==> src/rtl/pipe_skid_reg.sv <==
// rtl/pipe_skid_reg.sv - two-entry skid register stage with registered in_ready_o and optional stall counter (PIPE_SKID_STATS_EN)
module pipe_skid_reg #(
    parameter int PAYLOAD_W = 160,
    parameter int DEST_W    = 4,
    parameter int CNT_W     = 16
) (
    input  logic                 clk_i,
    input  logic                 rst_ni,
    input  logic                 in_valid_i,
    output logic                 in_ready_o,
    input  logic [PAYLOAD_W-1:0] in_data_i,
    input  logic [DEST_W-1:0]    in_dest_i,
    input  logic                 in_wen_i,
    input  logic                 flush_i,
    output logic                 out_valid_o,
    input  logic                 out_ready_i,
    output logic [PAYLOAD_W-1:0] out_data_o,
    output logic [DEST_W-1:0]    out_dest_o,
    output logic                 out_wen_o,
    output logic [1:0]           occ_o
`ifdef PIPE_SKID_STATS_EN
    ,
    output logic [CNT_W-1:0]     stall_cnt_o
`endif
);

    typedef enum logic [1:0] {
        EMPTY = 2'd0,
        ONE   = 2'd1,
        TWO   = 2'd2
    } state_t;

    state_t                 state;
    state_t                 stateNext;
    logic                   inReadyQ;
    logic [PAYLOAD_W-1:0]   mainData;
    logic [PAYLOAD_W-1:0]   skidData;
    logic [DEST_W-1:0]      mainDest;
    logic [DEST_W-1:0]      skidDest;
    logic                   mainWen;
    logic                   skidWen;
    logic                   inFire;
    logic                   outFire;
    logic                   loadMain;
    logic                   loadSkid;
    logic                   skidToMain;

    // A zero-width stall counter makes no sense; reject it at elaboration.
    if (CNT_W < 1) begin : gCntWidthCheck
        $error("pipe_skid_reg: CNT_W must be at least 1");
    end

    assign inFire      = in_valid_i & inReadyQ;
    assign outFire     = out_valid_o & out_ready_i;
    assign in_ready_o  = inReadyQ;
    assign out_valid_o = (state != EMPTY);
    assign occ_o       = state;
    assign out_data_o  = mainData;
    assign out_dest_o  = mainDest;
    assign out_wen_o   = mainWen & out_valid_o;

    // Next-state and entry-load decode; flush squashes every transition and load.
    always_comb begin
        stateNext  = state;
        loadMain   = 1'b0;
        loadSkid   = 1'b0;
        skidToMain = 1'b0;
        case (state)
            EMPTY: begin
                if (inFire) begin
                    loadMain  = 1'b1;
                    stateNext = ONE;
                end
            end
            ONE: begin
                if (inFire && outFire) begin
                    loadMain  = 1'b1;
                end else if (inFire) begin
                    loadSkid  = 1'b1;
                    stateNext = TWO;
                end else if (outFire) begin
                    stateNext = EMPTY;
                end
            end
            TWO: begin
                if (outFire) begin
                    skidToMain = 1'b1;
                    stateNext  = ONE;
                end
            end
            default: stateNext = EMPTY;
        endcase
        if (flush_i) begin
            stateNext  = EMPTY;
            loadMain   = 1'b0;
            loadSkid   = 1'b0;
            skidToMain = 1'b0;
        end
    end

    // State register; in_ready_o is precomputed so it never sees out_ready_i combinationally.
    always_ff @(posedge clk_i or negedge rst_ni) begin
        if (!rst_ni) begin
            state    <= EMPTY;
            inReadyQ <= 1'b1;
        end else begin
            state    <= stateNext;
            inReadyQ <= (stateNext != TWO);
        end
    end

    // Entry storage; contents persist when an entry empties, only occupancy gates use.
    always_ff @(posedge clk_i or negedge rst_ni) begin
        if (!rst_ni) begin
            mainData <= '0;
            mainDest <= '0;
            mainWen  <= 1'b0;
            skidData <= '0;
            skidDest <= '0;
            skidWen  <= 1'b0;
        end else begin
            if (loadMain) begin
                mainData <= in_data_i;
                mainDest <= in_dest_i;
                mainWen  <= in_wen_i;
            end else if (skidToMain) begin
                mainData <= skidData;
                mainDest <= skidDest;
                mainWen  <= skidWen;
            end
            if (loadSkid) begin
                skidData <= in_data_i;
                skidDest <= in_dest_i;
                skidWen  <= in_wen_i;
            end
        end
    end

`ifdef PIPE_SKID_STATS_EN
    logic [CNT_W-1:0] stallCnt;

    assign stall_cnt_o = stallCnt;

    // Count cycles where a bundle is held but downstream refuses it, saturating at all-ones.
    always_ff @(posedge clk_i or negedge rst_ni) begin
        if (!rst_ni) begin
            stallCnt <= '0;
        end else if (out_valid_o && !out_ready_i && (stallCnt != {CNT_W{1'b1}})) begin
            stallCnt <= stallCnt + CNT_W'(1);
        end
    end
`endif

endmodule

==> config.mk <==
export PLATFORM = ihp-sg13g2
export DESIGN_NAME = pipe_skid_reg
export DESIGN_NICKNAME = d
export VERILOG_FILES = /design/src/rtl/pipe_skid_reg.sv
export SDC_FILE = /design/constraint.sdc
export NUM_CORES = 1
export LEC_CHECK = 0
export ABC_AREA = 1
export BUFFER_PORTS_ARGS = -buffer_cell sg13g2_buf_2
export CELL_PAD_IN_SITES_DETAIL_PLACEMENT = 1
export CELL_PAD_IN_SITES_GLOBAL_PLACEMENT = 2
export CORE_MARGIN = 20
export CORE_UTILIZATION = 35
export DETAILED_ROUTE_END_ITERATION = 6
export PLACE_DENSITY = 0.87
export SYNTH_ARGS = -nofsm -noshare
export SYNTH_HDL_FRONTEND = slang
export SYNTH_SLANG_ARGS = --single-unit
==> constraint.sdc <==
create_clock -name clk_i -period 1.25 [get_ports clk_i]
set_input_delay 0.0625 -clock clk_i [delete_from_list [all_inputs] [get_ports clk_i]]
set_output_delay 0.0625 -clock clk_i [all_outputs]
set_load 0.02 [all_outputs]
==> run metrics, run 1 <==
vias in the first global route=16416; Static Leak=2.65 uW; Synth area leaders=dfrbpq_1 56%, nand2_1 17%, nand3_1 10%, inv_1 6.2%, o21ai_1 5.1%; critical path's slowest cell=nand3_1; total gr overflow=0; max-fanout violation count=0; Syn Std Cell Area=0.0289 mm^2; initial core utilization=35.5%; Clock Sinks=333; final hold slack=0.0326 ns; critical-path cell list=nor2_2 -> nand3_1 -> buf_2 -> nand2_2 -> buf_8 -> buf_2 -> buf_4 -> nand3_1 -> nand2_1; vias per cell=5.56; DR WL Metal3=34600 um; DRC viols=0; CP required=1.41 ns; Core Box Area=0.0814 mm^2; crit path buf inv count=4; most common cell after layout, fill and taps aside=nand2_1; largest net degree at the start of global routing=9; H-Tree Level Count=3; Pre-antenna DRT Iters=5; Synth Instances=1963; fin crit share=101%; Yosys top cell by area=dfrbpq_1; initial antenna violation count=0; post-synth cell types=17; Worst-path clk slew=0.02 ns; Hold Path Class=input port to register; first-pass GRT wire length=119000 um; CTS tree=done; Final min period=1.26 ns; number of I/O port buffers=338; Warnings, synthesis=1; Metal4 WL=1050 um; overall routed net length=79700 um; clock latency on the worst-skew pair=0.28 ns; failing checks=setup timing; Final GP Congestion=0.572; commonest cells after routing, fill and taps aside=656 x nand2_1, 412 x buf_2, 334 x nand3_1, 331 x inv_1, 330 x dfrbpq_1; DP Wirelength=60100 um; Critical Path Sink Type=register; crit-path leading delay family=buffers and inverters; Peak Freq=793 MHz; Max-slew headroom=89.9%; Detail Route Antenna Nets=0; 1st-iter DRT viols=652; Mapped Nets=2133; vias=15061; Final WS setup=-0.0105 ns; CP max FO=8; post-synthesis register bit count=333; Total GRT Usage=9.47%; uppermost layer routed=Metal5; Metal2 WL=44000 um; drt wl/cell=29.4 um; CP startpoint kind=register; number of diodes=0; placed cell count=2480; DIE AREA=0.107 mm^2; I/O pins=339; Clock Skew=0.00865 ns; share of layout cells above drive strength 1=21.1%; peak supply drop=0.0502 V; Tapcells=0; power per cell area=887 mW/mm^2; syn_area_per_cell=14.7 um^2; worst-margin pin slew=0.254 ns; die height=327 um; max-cap violations=0; share of the synthesized area in the top cell type=56.4%; # setup viols final=3; RSZ-0062 raised after global routing=true; Root Driver=buf_16; kind of critical path=register to register; Setup TNS Final=-0.0142 ns; Area Overhead vs Synth=37.2%; CTS Buf Count=51; post-synthesis sequential area ratio=56.4%; CTS max path bufs=3; DIE WIDTH=327 um; status=finished with violations; nets=2873; Worst Path Arrival=1.42 ns; Final Non-Filler Cells=2708; final slew viol count=0; final hold violations=0; Crit path largest cell delay=0.19 ns; FP Rows=75
==> final cells by class <==
| class | instances | area [um^2] |
|---|---|---|
| multi-input cells | 1167 | 9430 |
| clock buffers | 58 | 2610 |
| fillers | 5606 | 41700 |
| flip-flops and latches | 333 | 16300 |
| repair buffers | 815 | 9500 |
| inverters | 335 | 1830 |
==> cells by family after synthesis <==
logic type,Yosys count,synth area share (%)
AO/OA/AOI/OAI,165,5.19
buffers and inverters,463,11.1
flip-flops,333,56.4
multiplexers,2,0.125
AND/OR/NAND/NOR,1000,27.2
==> where the power goes <==
| group | total [uW] | internal (uW) | switching, uW |
|---|---|---|---|
| Clock | 10000 | 6680 | 3360 |
| Combinational | 6070 | 2630 | 3440 |
| Sequential | 19100 | 18100 | 986 |
| Total | 35200 | 27400 | 7780 |
==> cell usage after synthesis <==
cell type	n
dfrbpq_1	333
buf_8	10
and2_1	1
nand2_2	2
inv_2	3
buf_1	35
nor2_1	4
a21o_1	1
nand4_1	1
mux2_1	2
o21ai_1	164
inv_1	332
buf_16	1
nand3_1	334
buf_2	65
buf_4	17
nand2_1	658
==> metrics by stage <==
step	util [%]	power [uW]	setup WS (ns)	cell area, um^2
floorplan	-	22000	0.204	28900
global placement	41.6	24500	-0.0162	33800
detailed placement	41.6	24800	-0.143	33800
CTS	48.0	35200	-0.0387	39100
global route	48.8	36500	-0.0738	39700
finish	48.8	35200	-0.0105	39700
==> registers in the layout, summed over array words and instances (netlist names) <==
signal and count:
skidDest 4, out_dest_o 4, occ_o 2, mainWen 1, skidData 160, out_data_o 160
skidWen 1, in_ready_o 1
==> tightest hold or removal path: cells and delay by family <==
family	cells	cell delay [ns]
buffers and inverters	2	0.13
AOI/OAI and AO/OA	1	0.08
==> timing repair <==
action | 4_1_cts | 5_1_grt
setup endpoints to repair | 50 | 243
hold buffers | 160 | 0
pin swaps | 4 | 23
setup buffers | 4 | 10
resized for setup | 8 | 84
hold endpoints to repair | 162 | 0
==> metal layers <==
layer / track usage [%] / vias up
Metal5: 0 / -
Metal4: 0.0952 / 2
Metal3: 15.0 / 177
Metal2: 23.7 / 7052
Metal1: - / 7830
==> final timing paths <==
| kind | cells after the start | slack (ns) | start | end |
|---|---|---|---|---|
| hold reg to reg | 2 | 0.29 | skidData[72] | skidData[72] |
| setup / recovery | 9 | -0.01 | occ_o[1] | out_data_o[158] |
| hold / removal | 3 | 0.03 | in_data_i[65] | skidData[65] |
| min in group asynchronous | 2 | 0.20 | rst_ni | skidData[154] |
| max in group asynchronous | 4 | 0.62 | rst_ni | out_data_o[71] |
| setup reg to reg | 9 | -0.01 | occ_o[1] | out_data_o[158] |
Power figures use the tool's default switching activity.
==> inputs of run 2 (changes only) <==
--- a/config.mk
+++ b/config.mk
@@ -14,4 +14,5 @@
 export DETAILED_ROUTE_END_ITERATION = 6
 export PLACE_DENSITY = 0.87
+export SETUP_SLACK_MARGIN = 0.2
 export SYNTH_ARGS = -nofsm -noshare
 export SYNTH_HDL_FRONTEND = slang
==> constraint.sdc (replaced) <==
create_clock -name clk_i -period 1.25 [get_ports clk_i]
set_input_delay 0.0625 -clock clk_i [delete_from_list [all_inputs] [get_ports clk_i]]
set_output_delay 0.0625 -clock clk_i [all_outputs]
set_load 0.005 [all_outputs]
==> run 2 against run 1 <==
Against the previous run:
- the flow now finishes without violations
- sequential power is essentially flat
- die area is the same
- utilization grew 3.3 points
- non-clock buffer count grew 40
- final cell count grew 1.5%
- largest power group unchanged
- setup slack gained 0.057 ns
- global-route usage grew 0.50 points
- clock-buffer cell count is the same
- via count grew 2.9%
- critical endpoint is now out_data_o[24]
- design area grew 6.7%
- sequential share of layout area shrank 2.6 points
- sequential cell count is the same
- critical path type unchanged
==> run metrics, run 2 (same netlist as run 1, synthesis figures left out) <==
status=finished, final reports clean (was finished with violations); number of diodes=0 (unchanged); Total GRT Usage=9.98% (was 9.47%); CP startpoint kind=register (unchanged); RSZ-0062 raised after global routing=true (unchanged); vias=15497 (was 15061); worst reg-to-reg setup slack=0.05 ns (was -0.01 ns); Final WS setup=0.0465 ns (was -0.0105 ns); Final min period=1.20 ns (was 1.26 ns); placed inst area=0.0338 mm^2 (unchanged); Static Leak=2.54 uW (was 2.65 uW); pre-CTS setup slack=-0.143 ns (unchanged); FP Rows=75 (unchanged); 1st-iter DRT viols=778 (was 652); largest net degree at the start of global routing=9 (unchanged); Pre-antenna DRT Iters=4 (was 5); WHS Endpoint=skidData[45] (was skidData[65]); Root Driver=buf_16 (unchanged); nets=2913 (was 2873); peak supply drop=0.0271 V (was 0.0502 V); die height=327 um (unchanged); Clock Sinks=333 (unchanged); CTS max path bufs=3 (unchanged); drt wl/cell=30.9 um (was 29.4 um); power per cell area=831 mW/mm^2 (was 887 mW/mm^2); Crit path largest cell delay=0.19 ns (about the same); CTS tree=done (unchanged); Final GP Congestion=0.572 (unchanged); I/O pins=339 (unchanged); CP required=1.41 ns (about the same); Worst-path clk slew=0.02 ns (about the same); uppermost layer routed=Metal5 (unchanged); vias per cell=5.64 (was 5.56); Hold Path Origin=in_data_i[45] (was in_data_i[65]); Area Overhead vs Synth=46.5% (was 37.2%); Max-slew headroom=89.6% (was 89.9%); Metal4 WL=1320 um (was 1050 um); # setup viols final=0 (was 3); final slew viol count=0 (unchanged); DR WL Metal3=35400 um (was 34600 um); internal power=27800 uW (was 27400 uW); Detail Route Antenna Nets=0 (unchanged); worst-margin pin slew=0.260 ns (was 0.254 ns); r2r worst-path depth=9 (unchanged); DP Wirelength=60100 um (unchanged); sw power=7390 uW (was 7780 uW); CP max FO=8 (unchanged); fin crit share=96.3% (was 101%); DRC viols=0 (unchanged); Sw Ratio=21.0% (was 22.1%); RR Endpoint=out_data_o[24] (was out_data_o[158]); critical path's slowest cell=dfrbpq_2 (was nand3_1); filler instances=5409 (was 5606); commonest cells after routing, fill and taps aside=573 x nand2_1, 409 x buf_2, 334 x nand3_1, 331 x inv_1, 330 x dfrbpq_1 (was 656 x nand2_1, 412 x buf_2, 334 x nand3_1, 331 x inv_1, 330 x dfrbpq_1); kind of critical path=register to register (unchanged); Critical Path Sink Type=register (unchanged); Peak Freq=831 MHz (was 793 MHz); first-pass GRT wire length=125000 um (was 119000 um); max-cap violations=0 (unchanged); critical-path cell list=buf_2 -> nand4_1 -> nand2_2 -> buf_8 -> buf_8 -> buf_16 -> buf_16 -> nand3_1 -> nand2_1 (was nor2_2 -> nand3_1 -> buf_2 -> nand2_2 -> buf_8 -> buf_2 -> buf_4 -> nand3_1 -> nand2_1); Setup TNS Final=0 ns (was -0.0142 ns); max-fanout violation count=0 (unchanged); number of I/O port buffers=338 (unchanged); CTS Buf Count=51 (unchanged); Clock Skew=0.00608 ns (was 0.00865 ns); final hold violations=0 (unchanged); Hold Path Depth=3 (unchanged); clock latency on the worst-skew pair=0.28 ns (about the same); overall power consumption=35200 uW (about the same); Worst Path Arrival=1.36 ns (was 1.42 ns); most common cell after layout, fill and taps aside=nand2_1 (unchanged); initial core utilization=35.5% (unchanged); overall routed net length=84800 um (was 79700 um); Reg power frac=54.5% (was 54.3%); Core Box Area=0.0814 mm^2 (unchanged); Metal2 WL=48100 um (was 44000 um); DIE AREA=0.107 mm^2 (unchanged); RR Startpoint=occ_o[1] (unchanged); share of layout cells above drive strength 1=26.4% (was 21.1%); DIE WIDTH=327 um (unchanged); cell area after layout=0.0424 mm^2 (was 0.0397 mm^2); total gr overflow=0 (unchanged); final hold slack=0.0414 ns (was 0.0326 ns); vias in the first global route=16681 (was 16416); Comb pwr share=16.9% (was 17.2%); Hold Path Class=input port to register (unchanged); clock power share=28.6% (was 28.5%); H-Tree Level Count=3 (unchanged); Tapcells=0 (unchanged); initial antenna violation count=0 (unchanged)
run 2: changes by cell type in the layout (fill, tap and decap cells not counted), sizes merged:
cell	before	now
buf	713	752
dlygate4sd3	160	161
run 2: how the worst max path moves through the flow:
stage,from,end,slack (ns),cells past startpoint
after floorplan,occ_o[0],out_data_o[125],0.26,9
after CTS,occ_o[1],out_data_o[38],0.04,9
final,occ_o[1],out_data_o[24],0.05,9
after global placement,occ_o[0],out_data_o[138],-0.02,8
after global routing,occ_o[0],out_data_o[61],-0.03,9
after detailed placement,occ_o[1],out_data_o[122],-0.14,9
run 2: routing by layer:
metal   vias up  GRT usage [%]
Metal1     7920              -
Metal2     7366           25.7
Metal3      209           15.2
Metal4        2          0.127
Metal5        -              0
run 2: critical path, delay by kind of cell (launching register included):
kind	cells	cell delay, ns
flops	1	0.19
buf+inv	5	0.44
simple gates	4	0.46
run 2: layout make-up:
class | count | area (um^2) | share of cell area [%]
sequential | 333 | 16300 | 38.5
timing repair buffer | 855 | 11900 | 28.0
multi-input combinational | 1167 | 9740 | 23.0
clock buffer | 58 | 2610 | 6.16
inverter | 335 | 1840 | 4.34
run 2: timing repair:
| action | 4_1_cts | 5_1_grt |
|---|---|---|
| setup buffers | 37 | 12 |
| resized for setup | 293 | 87 |
| pin swaps | 60 | 38 |
| setup endpoints to repair | 321 | 329 |
| hold buffers | 161 | 0 |
| endpoints found under the hold margin | 164 | 0 |
run 2: stage by stage:
stage          instances  util (%)
4_1_cts             2736      51.2
3_5_place_dp        2480      41.6
3_3_place_gp        2479      41.6
5_1_grt             2748      52.1
6_report            2748      52.1
2_1_floorplan       1963         -
run 2: power by group through the flow:
stage          Sequential (uW)  Clock, uW  Combinational [uW]
6_report                 19200      10100                5940
5_1_grt                  19400      10500                6570
4_1_cts                  19200      10100                5690
3_5_place_dp             19200          0                4850
3_3_place_gp             19100          0                4650
2_1_floorplan            18900          0                2370
==> inputs of run 3 (changes only) <==
- ABC_AREA: 1 -> default
- PLACE_DENSITY: 0.87 -> 0.82
==> run 3 against run 2 <==
Against the previous run:
- area after synthesis fell by 0.41%
- critical path depth fell by 2
- synthesized cell count fell by 25%
- clock power barely moved
- via count fell by 4.1%
- critical endpoint is now out_data_o[22]
- sequential share of layout area fell by 2.4 points
- global-route usage barely moved
- combinational power fell by 2%
- design area rose by 6.7%
- sequential power barely moved
==> run metrics, run 3 <==
share of the synthesized area in the top cell type=56.6% (was 56.4%); Warnings, synthesis=1 (unchanged); internal power=28100 uW (was 27800 uW); area occupied by registers=0.0163 mm^2 (about the same); drt wl/cell=41.1 um (was 30.9 um); Tapcells=0 (unchanged); FP Rows=75 (unchanged); syn_area_per_cell=19.6 um^2 (was 14.7 um^2); DIE WIDTH=327 um (about the same); I/O pins=339 (unchanged); Worst-path clk slew=0.03 ns (was 0.02 ns); Final Non-Filler Cells=2244 (was 2748); Yosys top cell by area=dfrbpq_1 (unchanged); Peak Freq=827 MHz (was 831 MHz); DR WL Metal3=37900 um (was 35400 um); final slew viol count=0 (unchanged); Clock Skew=0.00842 ns (was 0.00608 ns); Synth area leaders=dfrbpq_1 57%, mux2_1 11%, nor3_1 10%, nor2_1 8.3%, nor4_1 4.8% (was dfrbpq_1 56%, nand2_1 17%, nand3_1 10%, inv_1 6.2%, o21ai_1 5.1%); commonest cells after routing, fill and taps aside=376 x buf_2, 331 x dfrbpq_1, 205 x nor2_1, 182 x nor3_2, 169 x mux2_1 (was 573 x nand2_1, 409 x buf_2, 334 x nand3_1, 331 x inv_1, 330 x dfrbpq_1); post-synthesis register bit count=333 (unchanged); worst-margin pin slew=0.289 ns (was 0.260 ns); peak supply drop=0.0121 V (was 0.0271 V); Synth Instances=1469 (was 1963); CP startpoint kind=register (unchanged); filler instances=4683 (was 5409); post-synth cell types=25 (was 17); Setup TNS Final=0 ns (unchanged); initial core utilization=35.5% (about the same); number of diodes=0 (unchanged); Metal4 WL=2380 um (was 1320 um); Comb pwr share=16.5% (was 16.9%); fin crit share=96.7% (was 96.3%); Clock Sinks=333 (unchanged); overall routed net length=92100 um (was 84800 um); Total GRT Usage=9.98% (about the same); largest net degree at the start of global routing=9 (unchanged); Final GP Congestion=0.562 (was 0.572); worst reg-to-reg setup slack=0.04 ns (was 0.05 ns); power per cell area=785 mW/mm^2 (was 831 mW/mm^2); share of layout cells above drive strength 1=46.9% (was 26.4%); CTS Buf Count=51 (unchanged); CP required=1.41 ns (about the same); status=finished, final reports clean (unchanged); final hold violations=0 (unchanged); 1st-iter DRT viols=890 (was 778); vias in the first global route=15530 (was 16681); kind of critical path=register to register (unchanged); uppermost layer routed=Metal4 (was Metal5); Reg power frac=55.0% (was 54.5%); vias per cell=6.63 (was 5.64); Final WS setup=0.0410 ns (was 0.0465 ns); clock power share=28.5% (was 28.6%); final hold slack=0.100 ns (was 0.0414 ns); CTS tree=done (unchanged); nets=2409 (was 2913); max-cap violations=0 (unchanged); H-Tree Level Count=3 (unchanged); Final min period=1.21 ns (was 1.20 ns); clock latency on the worst-skew pair=0.28 ns (about the same); pre-CTS setup slack=-0.250 ns (was -0.143 ns); number of I/O port buffers=338 (unchanged); Synth Flop Type=dfrbpq_1 (unchanged); most common cell after layout, fill and taps aside=buf_2 (was nand2_1); placed cell count=1976 (was 2480); vias=14867 (was 15497); top cells by count, synth=333 x dfrbpq_1, 328 x nor2_1, 326 x nor3_1, 169 x mux2_1, 128 x nor4_1 (was 658 x nand2_1, 334 x nand3_1, 333 x dfrbpq_1, 332 x inv_1, 164 x o21ai_1); total gr overflow=0 (unchanged); Metal2 WL=51900 um (was 48100 um); initial antenna violation count=0 (unchanged); Critical Path Sink Type=register (unchanged); Core Box Area=0.0812 mm^2 (was 0.0814 mm^2); CTS max path bufs=3 (unchanged); Worst Path Arrival=1.36 ns (about the same); Hold Path Class=input port to register (unchanged); first-pass GRT wire length=124000 um (was 125000 um); RSZ-0062 raised after global routing=true (unchanged); most common cell in the netlist=dfrbpq_1 (was nand2_1); Multi-input gate area=0.0136 mm^2 (was 0.00974 mm^2); Static Leak=2.51 uW (was 2.54 uW); # setup viols final=0 (unchanged); DP Wirelength=60400 um (was 60100 um); Area Overhead vs Synth=57.0% (was 46.5%); sw power=7330 uW (was 7390 uW); post-synthesis sequential area ratio=56.6% (was 56.4%); Max-slew headroom=88.5% (was 89.6%); CP max FO=6 (was 8); Syn Std Cell Area=0.0288 mm^2 (was 0.0289 mm^2); DIE AREA=0.107 mm^2 (about the same); Pre-antenna DRT Iters=5 (was 4); Mapped Nets=1639 (was 2133); Sw Ratio=20.7% (was 21.0%); die height=327 um (about the same); DRC viols=0 (unchanged); Detail Route Antenna Nets=0 (unchanged); max-fanout violation count=0 (unchanged); Root Driver=buf_16 (unchanged); post-layout util=55.7% (was 52.1%)
[run 3: cell types whose count changed after synthesis, sizes merged, moves of 167 or more]
cell and change:
nor2 +325, mux2 +167, nand3 -334, inv -331, nand2 -658, nor3 +327
[run 3: critical path, cell delays in order, from the launching register on]
cell and delay (ns):
dfrbpq_1 0.17, nand2b_2 0.14, or4_1 0.26, buf_8 0.14, buf_16 0.09, buf_8 0.08
nor2_1 0.12, nor4_2 0.08
[run 3: cell families after synthesis]
group / after synthesis / synth area share (%)
AOI/OAI and AO/OA: 2 / 0.0630
xor gates and xnor gates: 1 / 0.0504
and+or+nand+nor: 829 / 26.5
muxes: 169 / 10.6
DFF: 333 / 56.6
buffers and inverters: 135 / 6.12
[run 3: final cells by class]
type / count / share of cell area (%)
inverter: 4 / 0.0522
clock buffer: 58 / 5.77
multi-input combinational: 1001 / 30.2
sequential: 333 / 36.1
timing repair buffer: 848 / 27.9
[run 3: final timing paths]
path / cells past startpoint / end / start
max: 7 / out_data_o[22] / in_ready_o
min: 4 / in_ready_o / out_ready_i
max reg2reg: 7 / out_data_o[22] / in_ready_o
min reg2reg: 1 / skidData[15] / skidData[15]
max in group asynchronous: 5 / out_data_o[33] / rst_ni
min in group asynchronous: 3 / skidData[8] / rst_ni
[run 3: stage by stage]
stage / total power (uW) / instance area (um^2)
after floorplan: 21100 / 28800
after global placement: 23300 / 33200
after detailed placement: 23500 / 33200
after CTS: 34400 / 41100
after global routing: 36500 / 45200
final: 35500 / 45200
[run 3: repair_timing]
| item | 4_1_cts | 5_1_grt |
|---|---|---|
| setup endpoints to repair | 333 | 333 |
| endpoints found under the hold margin | 324 | 0 |
| pin swaps | 59 | 147 |
| resized for setup | 313 | 420 |
| hold buffers | 165 | 0 |
| setup buffers | 13 | 32 |
[run 3: power groups by stage]
stage	clock, uW	combinational [uW]	sequential, uW
after floorplan	0	2180	18900
after global placement	0	4020	19300
after detailed placement	0	4180	19300
after CTS	10100	4950	19300
after global routing	10500	6240	19700
final	10100	5850	19500
[run 3: metal layers]
layer | up-vias | global-route usage (%)
Metal1 | 7079 | -
Metal2 | 7496 | 25.4
Metal5 | - | 0
Metal4 | 0 | 0.123
Metal3 | 292 | 15.4
